[config.mk]
export PLATFORM = ihp-sg13g2
export DESIGN_NAME = decoder_scan_sequencer_flat
export DESIGN_NICKNAME = d
export VERILOG_FILES = /design/src/rtl/decoder_scan_sequencer_pkg.sv /design/src/rtl/decoder_scan_sequencer_if.sv /design/src/rtl/decoder_scan_sequencer_next_finder.sv /design/src/rtl/decoder_scan_sequencer.sv /design/src/flat_wrapper.sv
export SDC_FILE = /design/constraint.sdc
export NUM_CORES = 1
export LEC_CHECK = 0
export BUFFER_PORTS_ARGS = -buffer_cell sg13g2_buf_2
export CAP_MARGIN = 20
export CORE_AREA = 30 30 151 178
export CTS_CLUSTER_SIZE = 7
export DETAILED_ROUTE_END_ITERATION = 8
export DIE_AREA = 0 0 181 208
export PLACE_DENSITY = 0.45
export SLEW_MARGIN = 20
export SYNTH_ARGS = -nofsm -noshare
export SYNTH_HDL_FRONTEND = slang
export SYNTH_SLANG_ARGS = --single-unit
export TNS_END_PERCENT = 20
[constraint.sdc]
create_clock -name clk -period 2.25 [get_ports clk]
set_clock_uncertainty 0.1 [all_clocks]
set_input_delay 0.45 -clock clk [delete_from_list [all_inputs] [get_ports clk]]
set_output_delay 0.45 -clock clk [all_outputs]
set_load 0.1 [all_outputs]
[src/rtl/decoder_scan_sequencer_pkg.sv]
// Package for the decoder scan sequencer.
// Holds the FSM state type, the default select/dwell widths and the
// dwell clamp helper (a programmed dwell of 0 behaves as 1).
package decoder_scan_pkg;

    typedef enum logic {
        IDLE,
        DWELL
    } scan_state_e;

    localparam int unsigned DEF_SEL_W   = 4;
    localparam int unsigned DEF_NUM_CH  = 2 ** DEF_SEL_W;
    localparam int unsigned DEF_DWELL_W = 8;

    // Effective dwell D = max(dwell, 1)
    function automatic int unsigned clamp_dwell(input int unsigned d);
        return (d == 0) ? 1 : d;
    endfunction

endpackage

[src/rtl/decoder_scan_sequencer_if.sv]
// Control/status bundle between a scan controller (master) and the
// decoder scan sequencer (slave).
//   start, stop, continuous, chan_mask, dwell : master -> sequencer
//   sel, sel_valid, busy, chan_step, done     : sequencer -> master
interface decoder_scan_sequencer_if #(
    parameter int unsigned SEL_W   = 4,
    parameter int unsigned DWELL_W = 8
);
    localparam int unsigned NUM_CH = 2 ** SEL_W;

    logic               start;
    logic               stop;
    logic               continuous;
    logic [NUM_CH-1:0]  chan_mask;
    logic [DWELL_W-1:0] dwell;
    logic [SEL_W-1:0]   sel;
    logic               sel_valid;
    logic               busy;
    logic               chan_step;
    logic               done;

    modport master (
        output start, stop, continuous, chan_mask, dwell,
        input  sel, sel_valid, busy, chan_step, done
    );

    modport slave (
        input  start, stop, continuous, chan_mask, dwell,
        output sel, sel_valid, busy, chan_step, done
    );
endinterface

[src/rtl/decoder_scan_sequencer_next_finder.sv]
// Combinational channel search for the scan sequencer.
//   mask        : enabled channels
//   sel         : current channel
//   next_idx    : lowest enabled index strictly above sel (valid if next_found)
//   first_idx   : lowest enabled index overall (valid if first_found)
module scan_next_finder #(
    parameter int unsigned SEL_W = 4
) (
    input  logic [2**SEL_W-1:0] mask,
    input  logic [SEL_W-1:0]    sel,
    output logic [SEL_W-1:0]    next_idx,
    output logic                next_found,
    output logic [SEL_W-1:0]    first_idx,
    output logic                first_found
);
    localparam int unsigned NUM_CH = 2 ** SEL_W;

    always_comb begin
        next_idx    = '0;
        next_found  = 1'b0;
        first_idx   = '0;
        first_found = 1'b0;
        // Ascending scan; the found flags freeze the lowest match.
        for (int unsigned i = 0; i < NUM_CH; i++) begin
            if (mask[i] && !first_found) begin
                first_idx   = SEL_W'(i);
                first_found = 1'b1;
            end
            if (mask[i] && !next_found && (i > 32'(sel))) begin
                next_idx   = SEL_W'(i);
                next_found = 1'b1;
            end
        end
    end
endmodule

[src/rtl/decoder_scan_sequencer.sv]
// Decoder scan sequencer: walks the enabled channels of a 16-bit mask,
// lowest index first, holding each for D = max(dwell,1) cycles, and
// presents the select to the downstream 4-to-16 decoder.
// Ports:
//   clk   : rising-edge clock
//   rst_n : asynchronous active-low reset
//   bus   : slave side of decoder_scan_sequencer_if (control in, sel/status out)
module decoder_scan_sequencer
    import decoder_scan_pkg::*;
#(
    parameter int unsigned SEL_W   = DEF_SEL_W,
    parameter int unsigned DWELL_W = DEF_DWELL_W
) (
    input  logic                      clk,
    input  logic                      rst_n,
    decoder_scan_sequencer_if.slave   bus
);
    localparam int unsigned NUM_CH = 2 ** SEL_W;

    scan_state_e        state;
    logic [NUM_CH-1:0]  mask_q;
    logic               cont_q;
    logic [DWELL_W-1:0] reload_q;
    logic [DWELL_W-1:0] cnt_q;
    logic [SEL_W-1:0]   sel_q;
    logic               valid_q;
    logic               busy_q;
    logic               step_q;
    logic               done_q;

    logic [NUM_CH-1:0]  search_mask;
    logic [SEL_W-1:0]   next_idx;
    logic               next_found;
    logic [SEL_W-1:0]   first_idx;
    logic               first_found;
    logic [DWELL_W-1:0] start_reload;

    // One finder serves both phases: in IDLE it searches the live mask
    // (first channel and empty-mask test), while scanning it searches
    // the latched mask so mid-scan mask changes have no effect.
    assign search_mask  = (state == IDLE) ? bus.chan_mask : mask_q;
    assign start_reload = DWELL_W'(clamp_dwell(32'(bus.dwell)) - 1);

    scan_next_finder #(
        .SEL_W (SEL_W)
    ) u_finder (
        .mask        (search_mask),
        .sel         (sel_q),
        .next_idx    (next_idx),
        .next_found  (next_found),
        .first_idx   (first_idx),
        .first_found (first_found)
    );

    always_ff @(posedge clk or negedge rst_n) begin
        if (!rst_n) begin
            state    <= IDLE;
            mask_q   <= '0;
            cont_q   <= 1'b0;
            reload_q <= '0;
            cnt_q    <= '0;
            sel_q    <= '0;
            valid_q  <= 1'b0;
            busy_q   <= 1'b0;
            step_q   <= 1'b0;
            done_q   <= 1'b0;
        end else begin
            step_q <= 1'b0;
            done_q <= 1'b0;
            case (state)
                IDLE: begin
                    if (bus.start && !bus.stop && first_found) begin
                        mask_q   <= bus.chan_mask;
                        cont_q   <= bus.continuous;
                        reload_q <= start_reload;
                        cnt_q    <= start_reload;
                        sel_q    <= first_idx;
                        valid_q  <= 1'b1;
                        busy_q   <= 1'b1;
                        step_q   <= 1'b1;
                        state    <= DWELL;
                    end
                end
                DWELL: begin
                    if (bus.stop) begin
                        state   <= IDLE;
                        sel_q   <= '0;
                        valid_q <= 1'b0;
                        busy_q  <= 1'b0;
                    end else if (cnt_q != '0) begin
                        cnt_q <= cnt_q - DWELL_W'(1);
                    end else if (next_found) begin
                        sel_q  <= next_idx;
                        cnt_q  <= reload_q;
                        step_q <= 1'b1;
                    end else if (cont_q) begin
                        sel_q  <= first_idx;
                        cnt_q  <= reload_q;
                        step_q <= 1'b1;
                    end else begin
                        state   <= IDLE;
                        sel_q   <= '0;
                        valid_q <= 1'b0;
                        busy_q  <= 1'b0;
                        done_q  <= 1'b1;
                    end
                end
                default: state <= IDLE;
            endcase
        end
    end

    assign bus.sel       = sel_q;
    assign bus.sel_valid = valid_q;
    assign bus.busy      = busy_q;
    assign bus.chan_step = step_q;
    assign bus.done      = done_q;
endmodule

[src/flat_wrapper.sv]
// flat-port wrapper written by rule: the top's interface ports become plain ports
module decoder_scan_sequencer_flat import decoder_scan_pkg::*;
#(
    parameter int unsigned SEL_W   = DEF_SEL_W,
    parameter int unsigned DWELL_W = DEF_DWELL_W
)
  (clk, rst_n, bus_start, bus_stop, bus_continuous, bus_chan_mask, bus_dwell, bus_sel, bus_sel_valid, bus_busy, bus_chan_step, bus_done);
  decoder_scan_sequencer_if #(.SEL_W(SEL_W), .DWELL_W(DWELL_W)) bus_i ();
  input  logic clk;
  input  logic rst_n;
  input wire logic [$bits(bus_i.start)-1:0] bus_start;
  input wire logic [$bits(bus_i.stop)-1:0] bus_stop;
  input wire logic [$bits(bus_i.continuous)-1:0] bus_continuous;
  input wire logic [$bits(bus_i.chan_mask)-1:0] bus_chan_mask;
  input wire logic [$bits(bus_i.dwell)-1:0] bus_dwell;
  output wire logic [$bits(bus_i.sel)-1:0] bus_sel;
  output wire logic [$bits(bus_i.sel_valid)-1:0] bus_sel_valid;
  output wire logic [$bits(bus_i.busy)-1:0] bus_busy;
  output wire logic [$bits(bus_i.chan_step)-1:0] bus_chan_step;
  output wire logic [$bits(bus_i.done)-1:0] bus_done;
  assign bus_i.start = bus_start;
  assign bus_i.stop = bus_stop;
  assign bus_i.continuous = bus_continuous;
  assign bus_i.chan_mask = bus_chan_mask;
  assign bus_i.dwell = bus_dwell;
  assign bus_sel = bus_i.sel;
  assign bus_sel_valid = bus_i.sel_valid;
  assign bus_busy = bus_i.busy;
  assign bus_chan_step = bus_i.chan_step;
  assign bus_done = bus_i.done;
  decoder_scan_sequencer #(.SEL_W(SEL_W), .DWELL_W(DWELL_W)) u_core (.clk(clk), .rst_n(rst_n), .bus(bus_i));
endmodule
==> results of run 1 <==
kinds of logic after synthesis:
kind of cell              share of synthesized area (%)
muxes                                             12.65
xor gates and xnor gates                          1.641
DFF                                               37.84
and+or+nand+nor                                   25.53
buffers and inverters                             5.332
AOI/OAI and AO/OA                                 17.01
cell usage after synthesis (9+ instances only):
cell	instances
o21ai_1	27
buf_1	11
nor2_1	25
and2_1	9
a21oi_1	24
nor3_1	18
nand2b_1	11
a21o_1	19
mux2_1	37
inv_1	19
a22oi_1	9
dfrbpq_1	41
nand2_1	27
nand3_1	14
cell type report:
type                            instances  area (um2)
Clock inverter                          7       38.10
Multi-Input combinational cell        275        3028
Inverter                               19       103.4
Clock buffer                            9       212.3
Fill cell                            1227       11720
Timing Repair Buffer                   75       645.9
Sequential cell                        41        2009
critical path, stage by stage (launching register included):
cell and delay (ps):
dfrbpq_1 260, buf_1 200, mux2_1 210, a22oi_1 140
nand4_1 200, nor4_2 260, a21oi_2 200, buf_1 150
a21o_1 120, a21o_1 100
routing by layer:
| layer | up-vias | track usage (%) | routed length [um] | part of all wire [%] |
|---|---|---|---|---|
| Metal1 | 1433 | - | - | - |
| Metal2 | 1244 | 12.50 | 6974 | 57 |
| Metal3 | 51 | 6.322 | 4889 | 40 |
| Metal4 | 0 | 0.1679 | 373 | 3.0 |
| Metal5 | - | 0 | 0 | 0 |
per-stage QoR:
stage / cells / instance area (um2) / util [%] / worst slack (ps) / hold slack (ps)
floorplan: 353 / 5309 / - / 274.0 / 160.4
global placement: 410 / 5775 / 32.52 / 178.1 / 173.3
detailed placement: 410 / 5775 / 32.52 / 211.6 / 179.6
CTS: 426 / 6026 / 33.93 / 197.2 / 188.5
global route: 426 / 6037 / 33.99 / 21.47 / 209.0
finish: 426 / 6037 / 33.99 / 204.9 / 191.0
registers in the layout, indices dropped and copies added, names as in the netlist, 4 cells and up:
name and count:
u_core.bus.sel 4, u_core.reload_q 8, u_core.cnt_q 8, u_core.mask_q 16
power groups by stage:
stage	sequential, mW	combinational (mW)	clock (mW)
5_1_grt	1.30	0.748	0.559
4_1_cts	1.28	0.683	0.526
3_3_place_gp	1.29	0.680	0
6_report	1.28	0.681	0.508
2_1_floorplan	1.33	0.443	0
3_5_place_dp	1.29	0.679	0
how the worst max path moves through the flow:
stage	to	from	slack [ps]
2_1_floorplan	u_core.cnt_q[2]$_DFFE_PN0P_	u_core.bus.sel[2]$_DFFE_PN0P_	270
4_1_cts	u_core.bus.sel[2]$_DFFE_PN0P_	u_core.state$_DFF_PN0_	200
5_1_grt	u_core.bus.sel[0]$_DFFE_PN0P_	u_core.state$_DFF_PN0_	20
3_5_place_dp	u_core.reload_q[0]$_DFFE_PN0P_	bus_chan_mask[8]	210
3_3_place_gp	u_core.bus.sel[2]$_DFFE_PN0P_	bus_chan_mask[4]	180
6_report	u_core.cnt_q[5]$_DFFE_PN0P_	u_core.state$_DFF_PN0_	200
==> out/qor.yml, run 1 <==
status: "completed"
clk_latency_ps: 180
rr_worst_depth: 9
worst_ep_required_time_ps: 2210
via_per_inst: 6.404
period_share_pct: 90.89
ant_nets: 0
cts_resized: 0
max-clock-path-buffers: 2
post-dp-hpwl_um: 10080
yosysTopAreaCellShare_pct: 37.84
clkPwrFrac_pct: 20.5
synth_cell_types: 30
ys_ff_latch: 41
maxSlewHeadroom_pct: 81.96
layout_min_cycle_time_ps: 2045
synth_seq_area_share_pct: 37.84
grt_use_total_pct: 4.542
syn_nets: 382
tightest_slew_ps: 452.4
totalNegativeSetupSlack_ps: 0
grt_pass1_vias: 2803
r2r-start: "u_core.state$_DFF_PN0_"
crit_arrival_ps: 2010
power.leakage_nw: 747.3
slew_viol_final: 0
holdBufCountCts: 0
totalPowerFinal_mw: 2.470
synth_area_per_cell_um2: 15.04
areaGrowthSynthToFinish_pct: 13.70
fp.dieH_um: 208
portBuffers: 36
drv_fanout: 0
drive_gt1_share_pct: 12.91
via_count: 2728
cts_sinks: 41
drcViolationCount: 0
fmax_ghz: 0.4890
worstHoldPathCells: 2
sequentialPowerShare_pct: 51.9
drt_first_pass_iters: 4
grt_pass1_wl_um: 18970
cts_tree: "built"
layout_commonest_cell: "dfrbpq_1"
drtIter0Drc: 135
min_to: "u_core.reload_q[4]$_DFFE_PN0P_"
gpl.final_weighted_congestion: 0.5085
hold_violations: 0
wl_um: 12240
synth_top_area_cell: "dfrbpq_1"
switching_share_pct: 28.14
rsz0062_at_grt: "false"
end_kind: "flop"
synthFlopType: "dfrbpq_1"
clk_pin_slew_ps: 30
grt_overflow: 0
final_cell_mix: "dfrbpq_1 (41), buf_2 (38), mux2_1 (37)"
antenna_found_initial: 0
min-delay-start: "u_core.reload_q[4]$_DFFE_PN0P_"
fp.dieW_um: 181
cts_htree_levels: 3
taps: 0
numCtsBuffers: 9
r2r-end: "u_core.cnt_q[5]$_DFFE_PN0P_"
reg2reg_setup_slack_ps: 200
peakVddDrop_mv: 3.206
io_pins: 37
post-cts-setup-buffer-count: 0
path_class: "flop to flop"
core_region_area_um2: 17760
syn_area_um2: 5309
start_util_pct: 29.89
nets: 450
critPathMaxFanout: 8
synth_warnings: 1
intPower_mw: 1.774
die-area_um2: 37650
wire_per_inst_um: 28.73
antenna_cells: 0
placement_rows: 39
start_kind: "flop"
power_switching_uw: 694.9
pwr_density_cell_nw_per_um2: 409.1
hp-class: "flop to flop"
cts_root_buffer: "buf_8"
grt_max_degree: 9
final-setup-viol-count: 0
maxCapViolations: 0
synth_top_cells_by_area: "dfrbpq_1 (38%), mux2_1 (13%), o21ai_1 (4.6%)"
synthCells: 353
combPwrFrac_pct: 27.6
Note: power is estimated with default switching activity, not from simulation.
==> run 2, diff against run 1 <==
- CTS_CLUSTER_SIZE: 7 -> 8
- RECOVER_POWER: default -> 50
==> out/qor.yml, run 2 (synthesized netlist as in run 1, its figures left out) <==
slowest_stage: "dfrbpq_1"  # unchanged
clk_latency_ps: 180  # about the same
clk_pin_slew_ps: 30  # about the same
portBuffers: 36  # unchanged
io_pins: 37  # unchanged
cts_tree: "built"  # unchanged
ant_nets: 0  # unchanged
switching_share_pct: 28.18  # was 28.14%
grt_pass1_vias: 2803  # unchanged
via_per_inst: 6.411  # was 6.404
drtIter0Drc: 118  # was 135
fp.dieH_um: 208  # unchanged
grt_use_total_pct: 4.542  # unchanged
grt_pass1_wl_um: 18970  # unchanged
holdBufCountCts: 0  # unchanged
taps: 0  # unchanged
fin_area_um2: 6027  # was 6037 um2
holdWs_ps: 191.0  # about the same
tightest_slew_ps: 452.4  # unchanged
antenna_found_initial: 0  # unchanged
cpPeakStageDelay_ps: 260  # about the same
peakVddDrop_mv: 3.208  # was 3.206 mV
clkPwrFrac_pct: 20.6  # was 20.5%
hold_violations: 0  # unchanged
combPwrFrac_pct: 27.5  # was 27.6%
intPower_mw: 1.772  # was 1.774 mW
totalNegativeSetupSlack_ps: 0  # unchanged
cts_htree_levels: 3  # unchanged
worstHoldPathCells: 2  # unchanged
power.leakage_nw: 748.1  # was 747.3 nW
wl_metal2_um: 6975  # was 6974 um
post-dp-hpwl_um: 10080  # unchanged
hp-class: "flop to flop"  # unchanged
start_util_pct: 29.89  # unchanged
gpl.final_weighted_congestion: 0.5085  # unchanged
largest_reg_flops: 16  # unchanged
multi_input_area_um2: 3028  # unchanged
period_share_pct: 90.90  # was 90.89%
crit_chain: "buf_1, mux2_1, a22oi_1, nand4_1, nor4_2, a21oi_2, buf_1, a21o_1, a21o_1"  # unchanged
fmax_ghz: 0.4890  # about the same
fill_cells: 1224  # was 1227
final_cell_mix: "dfrbpq_1 (41), buf_1 (40), mux2_1 (37)"  # was dfrbpq_1 (41), buf_2 (38), mux2_1 (37)
via_count: 2731  # was 2728
start_kind: "flop"  # unchanged
final_cells: 426  # unchanged
worst_ep_required_time_ps: 2210  # about the same
drt_first_pass_iters: 4  # unchanged
r2r-end: "u_core.cnt_q[5]$_DFFE_PN0P_"  # unchanged
crit_buf_inv: 2  # unchanged
max-clock-path-buffers: 2  # unchanged
wire_per_inst_um: 28.73  # about the same
areaGrowthSynthToFinish_pct: 13.53  # was 13.70%
layout_commonest_cell: "dfrbpq_1"  # unchanged
final-setup-viol-count: 0  # unchanged
rsz0062_at_grt: "false"  # unchanged
reg.largest.list: "u_core.mask_q: 16 flops, u_core.cnt_q: 8 flops, u_core.reload_q: 8 flops"  # unchanged
crit_arrival_ps: 2010  # about the same
layout_min_cycle_time_ps: 2045  # about the same
place_area_um2: 5775  # unchanged
totalPowerFinal_mw: 2.468  # was 2.470 mW
r2r-start: "u_core.state$_DFF_PN0_"  # unchanged
antenna_cells: 0  # unchanged
min_to: "u_core.reload_q[4]$_DFFE_PN0P_"  # unchanged
numCtsBuffers: 9  # unchanged
grt_max_degree: 9  # unchanged
top_layer: "Metal4"  # unchanged
cts_root_buffer: "buf_8"  # unchanged
critPathMaxFanout: 8  # unchanged
regMostFlops: "u_core.mask_q"  # unchanged
drcViolationCount: 0  # unchanged
placed_cells: 410  # unchanged
status: "completed"  # unchanged
power_switching_uw: 695.4  # was 694.9 uW
regArea_um2: 2009  # unchanged
reg2reg_setup_slack_ps: 200  # about the same
slew_viol_final: 0  # unchanged
nets: 450  # unchanged
rr_worst_depth: 9  # unchanged
drv_fanout: 0  # unchanged
wl_um: 12240  # about the same
min-delay-start: "u_core.reload_q[4]$_DFFE_PN0P_"  # unchanged
path_class: "flop to flop"  # unchanged
grt_overflow: 0  # unchanged
fp.dieW_um: 181  # unchanged
pwr_density_cell_nw_per_um2: 409.4  # was 409.1 nW/um2
place_ws_ps: 211.6  # unchanged
maxCapViolations: 0  # unchanged
sequentialPowerShare_pct: 51.9  # about the same
drive_gt1_share_pct: 11.74  # was 12.91%
maxSlewHeadroom_pct: 81.96  # unchanged
wl_metal4_um: 371  # was 373 um
die-area_um2: 37650  # unchanged
wl_metal3_um: 4893  # was 4889 um
post-cts-setup-buffer-count: 0  # unchanged
crit_family: "compound AO/OA/AOI/OAI gates"  # unchanged
core_region_area_um2: 17760  # unchanged
final_core_util_pct: 33.94  # was 33.99%
end_kind: "flop"  # unchanged
worst_slack_ps: 204.8  # was 204.9 ps
placement_rows: 39  # unchanged
cts_sinks: 41  # unchanged
run 2: worst min-delay path: cells and delay by family (launching register included):
kind / cells / cell delay (ps)
AOI/OAI and AO/OA: 1 / 50
DFF: 1 / 170
and+or+nand+nor: 1 / 30
run 2: power groups by stage:
stage | Sequential (mW) | Clock, mW | Combinational [mW]
after global routing | 1.30 | 0.559 | 0.746
after global placement | 1.29 | 0 | 0.680
after detailed placement | 1.29 | 0 | 0.679
after floorplan | 1.33 | 0 | 0.443
after CTS | 1.28 | 0.526 | 0.683
final | 1.28 | 0.508 | 0.678
run 2: how the worst max path moves through the flow:
stage	start	to	slack (ps)	cells past startpoint
after floorplan	u_core.bus.sel[2]$_DFFE_PN0P_	u_core.cnt_q[2]$_DFFE_PN0P_	270	8
after global placement	bus_chan_mask[4]	u_core.bus.sel[2]$_DFFE_PN0P_	180	9
after detailed placement	bus_chan_mask[8]	u_core.reload_q[0]$_DFFE_PN0P_	210	8
after CTS	u_core.state$_DFF_PN0_	u_core.bus.sel[2]$_DFFE_PN0P_	200	9
after global routing	u_core.state$_DFF_PN0_	u_core.bus.sel[0]$_DFFE_PN0P_	20	9
final	u_core.state$_DFF_PN0_	u_core.cnt_q[5]$_DFFE_PN0P_	200	9
run 2: cell type report:
class                   count  area share [%]
clock inverters             7          0.6321
inverters                  19           1.716
repair buffers             75           10.57
multi-input cells         275           50.24
flip-flops and latches     41           33.32
clock buffers               9           3.522
run 2: routing by layer:
| layer | GRT usage (%) | vias to the layer above |
|---|---|---|
| Metal1 | - | 1434 |
| Metal2 | 12.50 | 1247 |
| Metal3 | 6.322 | 50 |
| Metal4 | 0.1679 | 0 |
| Metal5 | 0 | - |
run 2: timing repair:
| action | CTS | global route |
|---|---|---|
| gates resized for setup | 0 | 1 |
| hold endpoints to repair | 0 | 0 |
| endpoints found under the setup margin | 0 | 1 |
==> run 3, diff against run 2 <==
- clock period: 2.25 -> 2.3 ns (I/O delays scaled with it)
==> out/qor.yml, run 3 (synthesized netlist as in run 1, its figures left out) <==
switching_share_pct: 28.40  # was 28.18%
peakVddDrop_mv: 3.634  # was 3.208 mV
wl_um: 12200  # was 12240 um
intPower_mw: 1.727  # was 1.772 mW
die-area_um2: 37650  # unchanged
io_pins: 37  # unchanged
antenna_cells: 0  # unchanged
crit_family: "buffers and inverters"  # was compound AO/OA/AOI/OAI gates
worst_ep_required_time_ps: 2270  # was 2210 ps
taps: 0  # unchanged
cts_root_buffer: "buf_8"  # unchanged
cts_htree_levels: 3  # unchanged
cts_tree: "built"  # unchanged
clkPwrFrac_pct: 21.2  # was 20.6%
drtIter0Drc: 138  # was 118
placement_rows: 39  # unchanged
final_cell_mix: "dfrbpq_1 (41), buf_1 (38), mux2_1 (37)"  # was dfrbpq_1 (41), buf_1 (40), mux2_1 (37)
numCtsBuffers: 9  # unchanged
combPwrFrac_pct: 27.0  # was 27.5%
pwr_density_cell_nw_per_um2: 404.6  # was 409.4 nW/um2
crit_chain: "buf_2, buf_1, buf_1, nor3_1, a21o_1, nand4_1, o21ai_1, buf_2, buf_1, nor2_1, a21o_1, a21o_1"  # was buf_1, mux2_1, a22oi_1, nand4_1, nor4_2, a21oi_2, buf_1, a21o_1, a21o_1
wl_metal4_um: 276  # was 371 um
drt_first_pass_iters: 4  # unchanged
cts_resized: 0  # unchanged
status: "completed"  # unchanged
start_kind: "flop"  # unchanged
final_cells: 423  # was 426
hp-class: "flop to flop"  # unchanged
ant_nets: 0  # unchanged
via_count: 2717  # was 2731
wl_metal3_um: 4875  # was 4893 um
totalPowerFinal_mw: 2.413  # was 2.468 mW
grt_pass1_wl_um: 19170  # was 18970 um
gpl.final_weighted_congestion: 0.5068  # was 0.5085
drive_gt1_share_pct: 11.35  # was 11.74%
final-setup-viol-count: 0  # unchanged
post-dp-hpwl_um: 9930  # was 10080 um
end_kind: "flop"  # unchanged
fp.dieW_um: 181  # unchanged
totalNegativeSetupSlack_ps: 0  # unchanged
path_class: "flop to flop"  # unchanged
post-cts-setup-buffer-count: 0  # unchanged
reg.largest.list: "u_core.mask_q: 16 flops, u_core.cnt_q: 8 flops, u_core.reload_q: 8 flops"  # unchanged
wl_metal2_um: 7050  # was 6975 um
holdWs_ps: 187.6  # was 191.0 ps
core_region_area_um2: 17760  # unchanged
fmax_ghz: 0.4806  # was 0.4890 GHz
fin_area_um2: 5964  # was 6027 um2
crit_buf_inv: 5  # was 2
largest_reg_flops: 16  # unchanged
holdBufCountCts: 0  # unchanged
power.leakage_nw: 755.0  # was 748.1 nW
hold_violations: 0  # unchanged
layout_min_cycle_time_ps: 2081  # was 2045 ps
layout_commonest_cell: "dfrbpq_1"  # unchanged
clk_latency_ps: 180  # about the same
antenna_found_initial: 0  # unchanged
slew_viol_final: 0  # unchanged
maxCapViolations: 0  # unchanged
tightest_slew_ps: 458.1  # was 452.4 ps
place_area_um2: 5724  # was 5775 um2
placed_cells: 407  # was 410
grt_overflow: 0  # unchanged
portBuffers: 36  # unchanged
areaGrowthSynthToFinish_pct: 12.34  # was 13.53%
fp.dieH_um: 208  # unchanged
grt_pass1_vias: 2890  # was 2803
wire_per_inst_um: 28.85  # was 28.73 um
grt_max_degree: 9  # unchanged
via_per_inst: 6.423  # was 6.411
crit_arrival_ps: 2050  # was 2010 ps
period_share_pct: 90.46  # was 90.90%
max-clock-path-buffers: 2  # unchanged
drv_fanout: 0  # unchanged
power_switching_uw: 685.2  # was 695.4 uW
cts_sinks: 41  # unchanged
start_util_pct: 29.89  # unchanged
nets: 447  # was 450
critPathMaxFanout: 8  # unchanged
slowest_stage: "nand4_1"  # was dfrbpq_1
regMostFlops: "u_core.mask_q"  # unchanged
grt_use_total_pct: 4.493  # was 4.542%
rsz0062_at_grt: "false"  # unchanged
sequentialPowerShare_pct: 51.8  # was 51.9%
maxSlewHeadroom_pct: 81.73  # was 81.96%
cpPeakStageDelay_ps: 250  # was 260 ps
clk_pin_slew_ps: 30  # about the same
drcViolationCount: 0  # unchanged
==> run 3: cell count changes in the layout (fill, tap and decap cells not counted), sizes merged <==
cell / change
buf: -3
==> run 3: through the flow <==
stage                     setup slack [ps]  utilization [%]
after floorplan                      324.0                -
after global placement               265.7            32.19
after detailed placement             186.6            32.23
after CTS                            179.1            33.64
after global routing                 8.892            33.58
final                                219.3            33.58
==> run 3: metal layers <==
metal	vias up	part of all wire, %	GRT usage (%)
Metal2	1230	58	12.14
Metal4	0	2.3	0.05997
Metal1	1437	-	-
Metal5	-	0	0
Metal3	50	40	6.504
==> run 3: worst paths after layout <==
path	slack (ps)	depth (start not counted)	endpoint	start
worst max-delay path	220	12	u_core.cnt_q[5]$_DFFE_PN0P_	u_core.state$_DFF_PN0_
worst min-delay path	190	2	u_core.reload_q[4]$_DFFE_PN0P_	u_core.reload_q[4]$_DFFE_PN0P_
worst max register to register	220	12	u_core.cnt_q[5]$_DFFE_PN0P_	u_core.state$_DFF_PN0_
worst min register to register	190	2	u_core.reload_q[4]$_DFFE_PN0P_	u_core.reload_q[4]$_DFFE_PN0P_
max in group asynchronous	1050	3	u_core.mask_q[3]$_DFFE_PN0P_	rst_n
min in group asynchronous	520	1	u_core.cnt_q[6]$_DFFE_PN0P_	rst_n
==> run 3: final cells by class <==
class	instances	area, um2
Multi-Input combinational cell	275	3017
Timing Repair Buffer	72	584.2
Clock inverter	7	38.10
Sequential cell	41	2009
Inverter	19	103.4
Fill cell	1222	11800
Clock buffer	9	212.3
==> run 3: power by group through the flow <==
stage / registers [mW] / logic (mW) / clock network [mW]
2_1_floorplan: 1.30 / 0.433 / 0
3_3_place_gp: 1.26 / 0.655 / 0
3_5_place_dp: 1.26 / 0.656 / 0
4_1_cts: 1.25 / 0.660 / 0.526
5_1_grt: 1.27 / 0.720 / 0.553
6_report: 1.25 / 0.652 / 0.511
==> run 3: worst reg2reg max path: stages, from the launching register on <==
cell	delay [ps]
dfrbpq_1	220
buf_2	110
buf_1	150
buf_1	100
nor3_1	150
a21o_1	130
nand4_1	250
o21ai_1	170
buf_2	150
buf_1	160
nor2_1	80
a21o_1	110
a21o_1	100
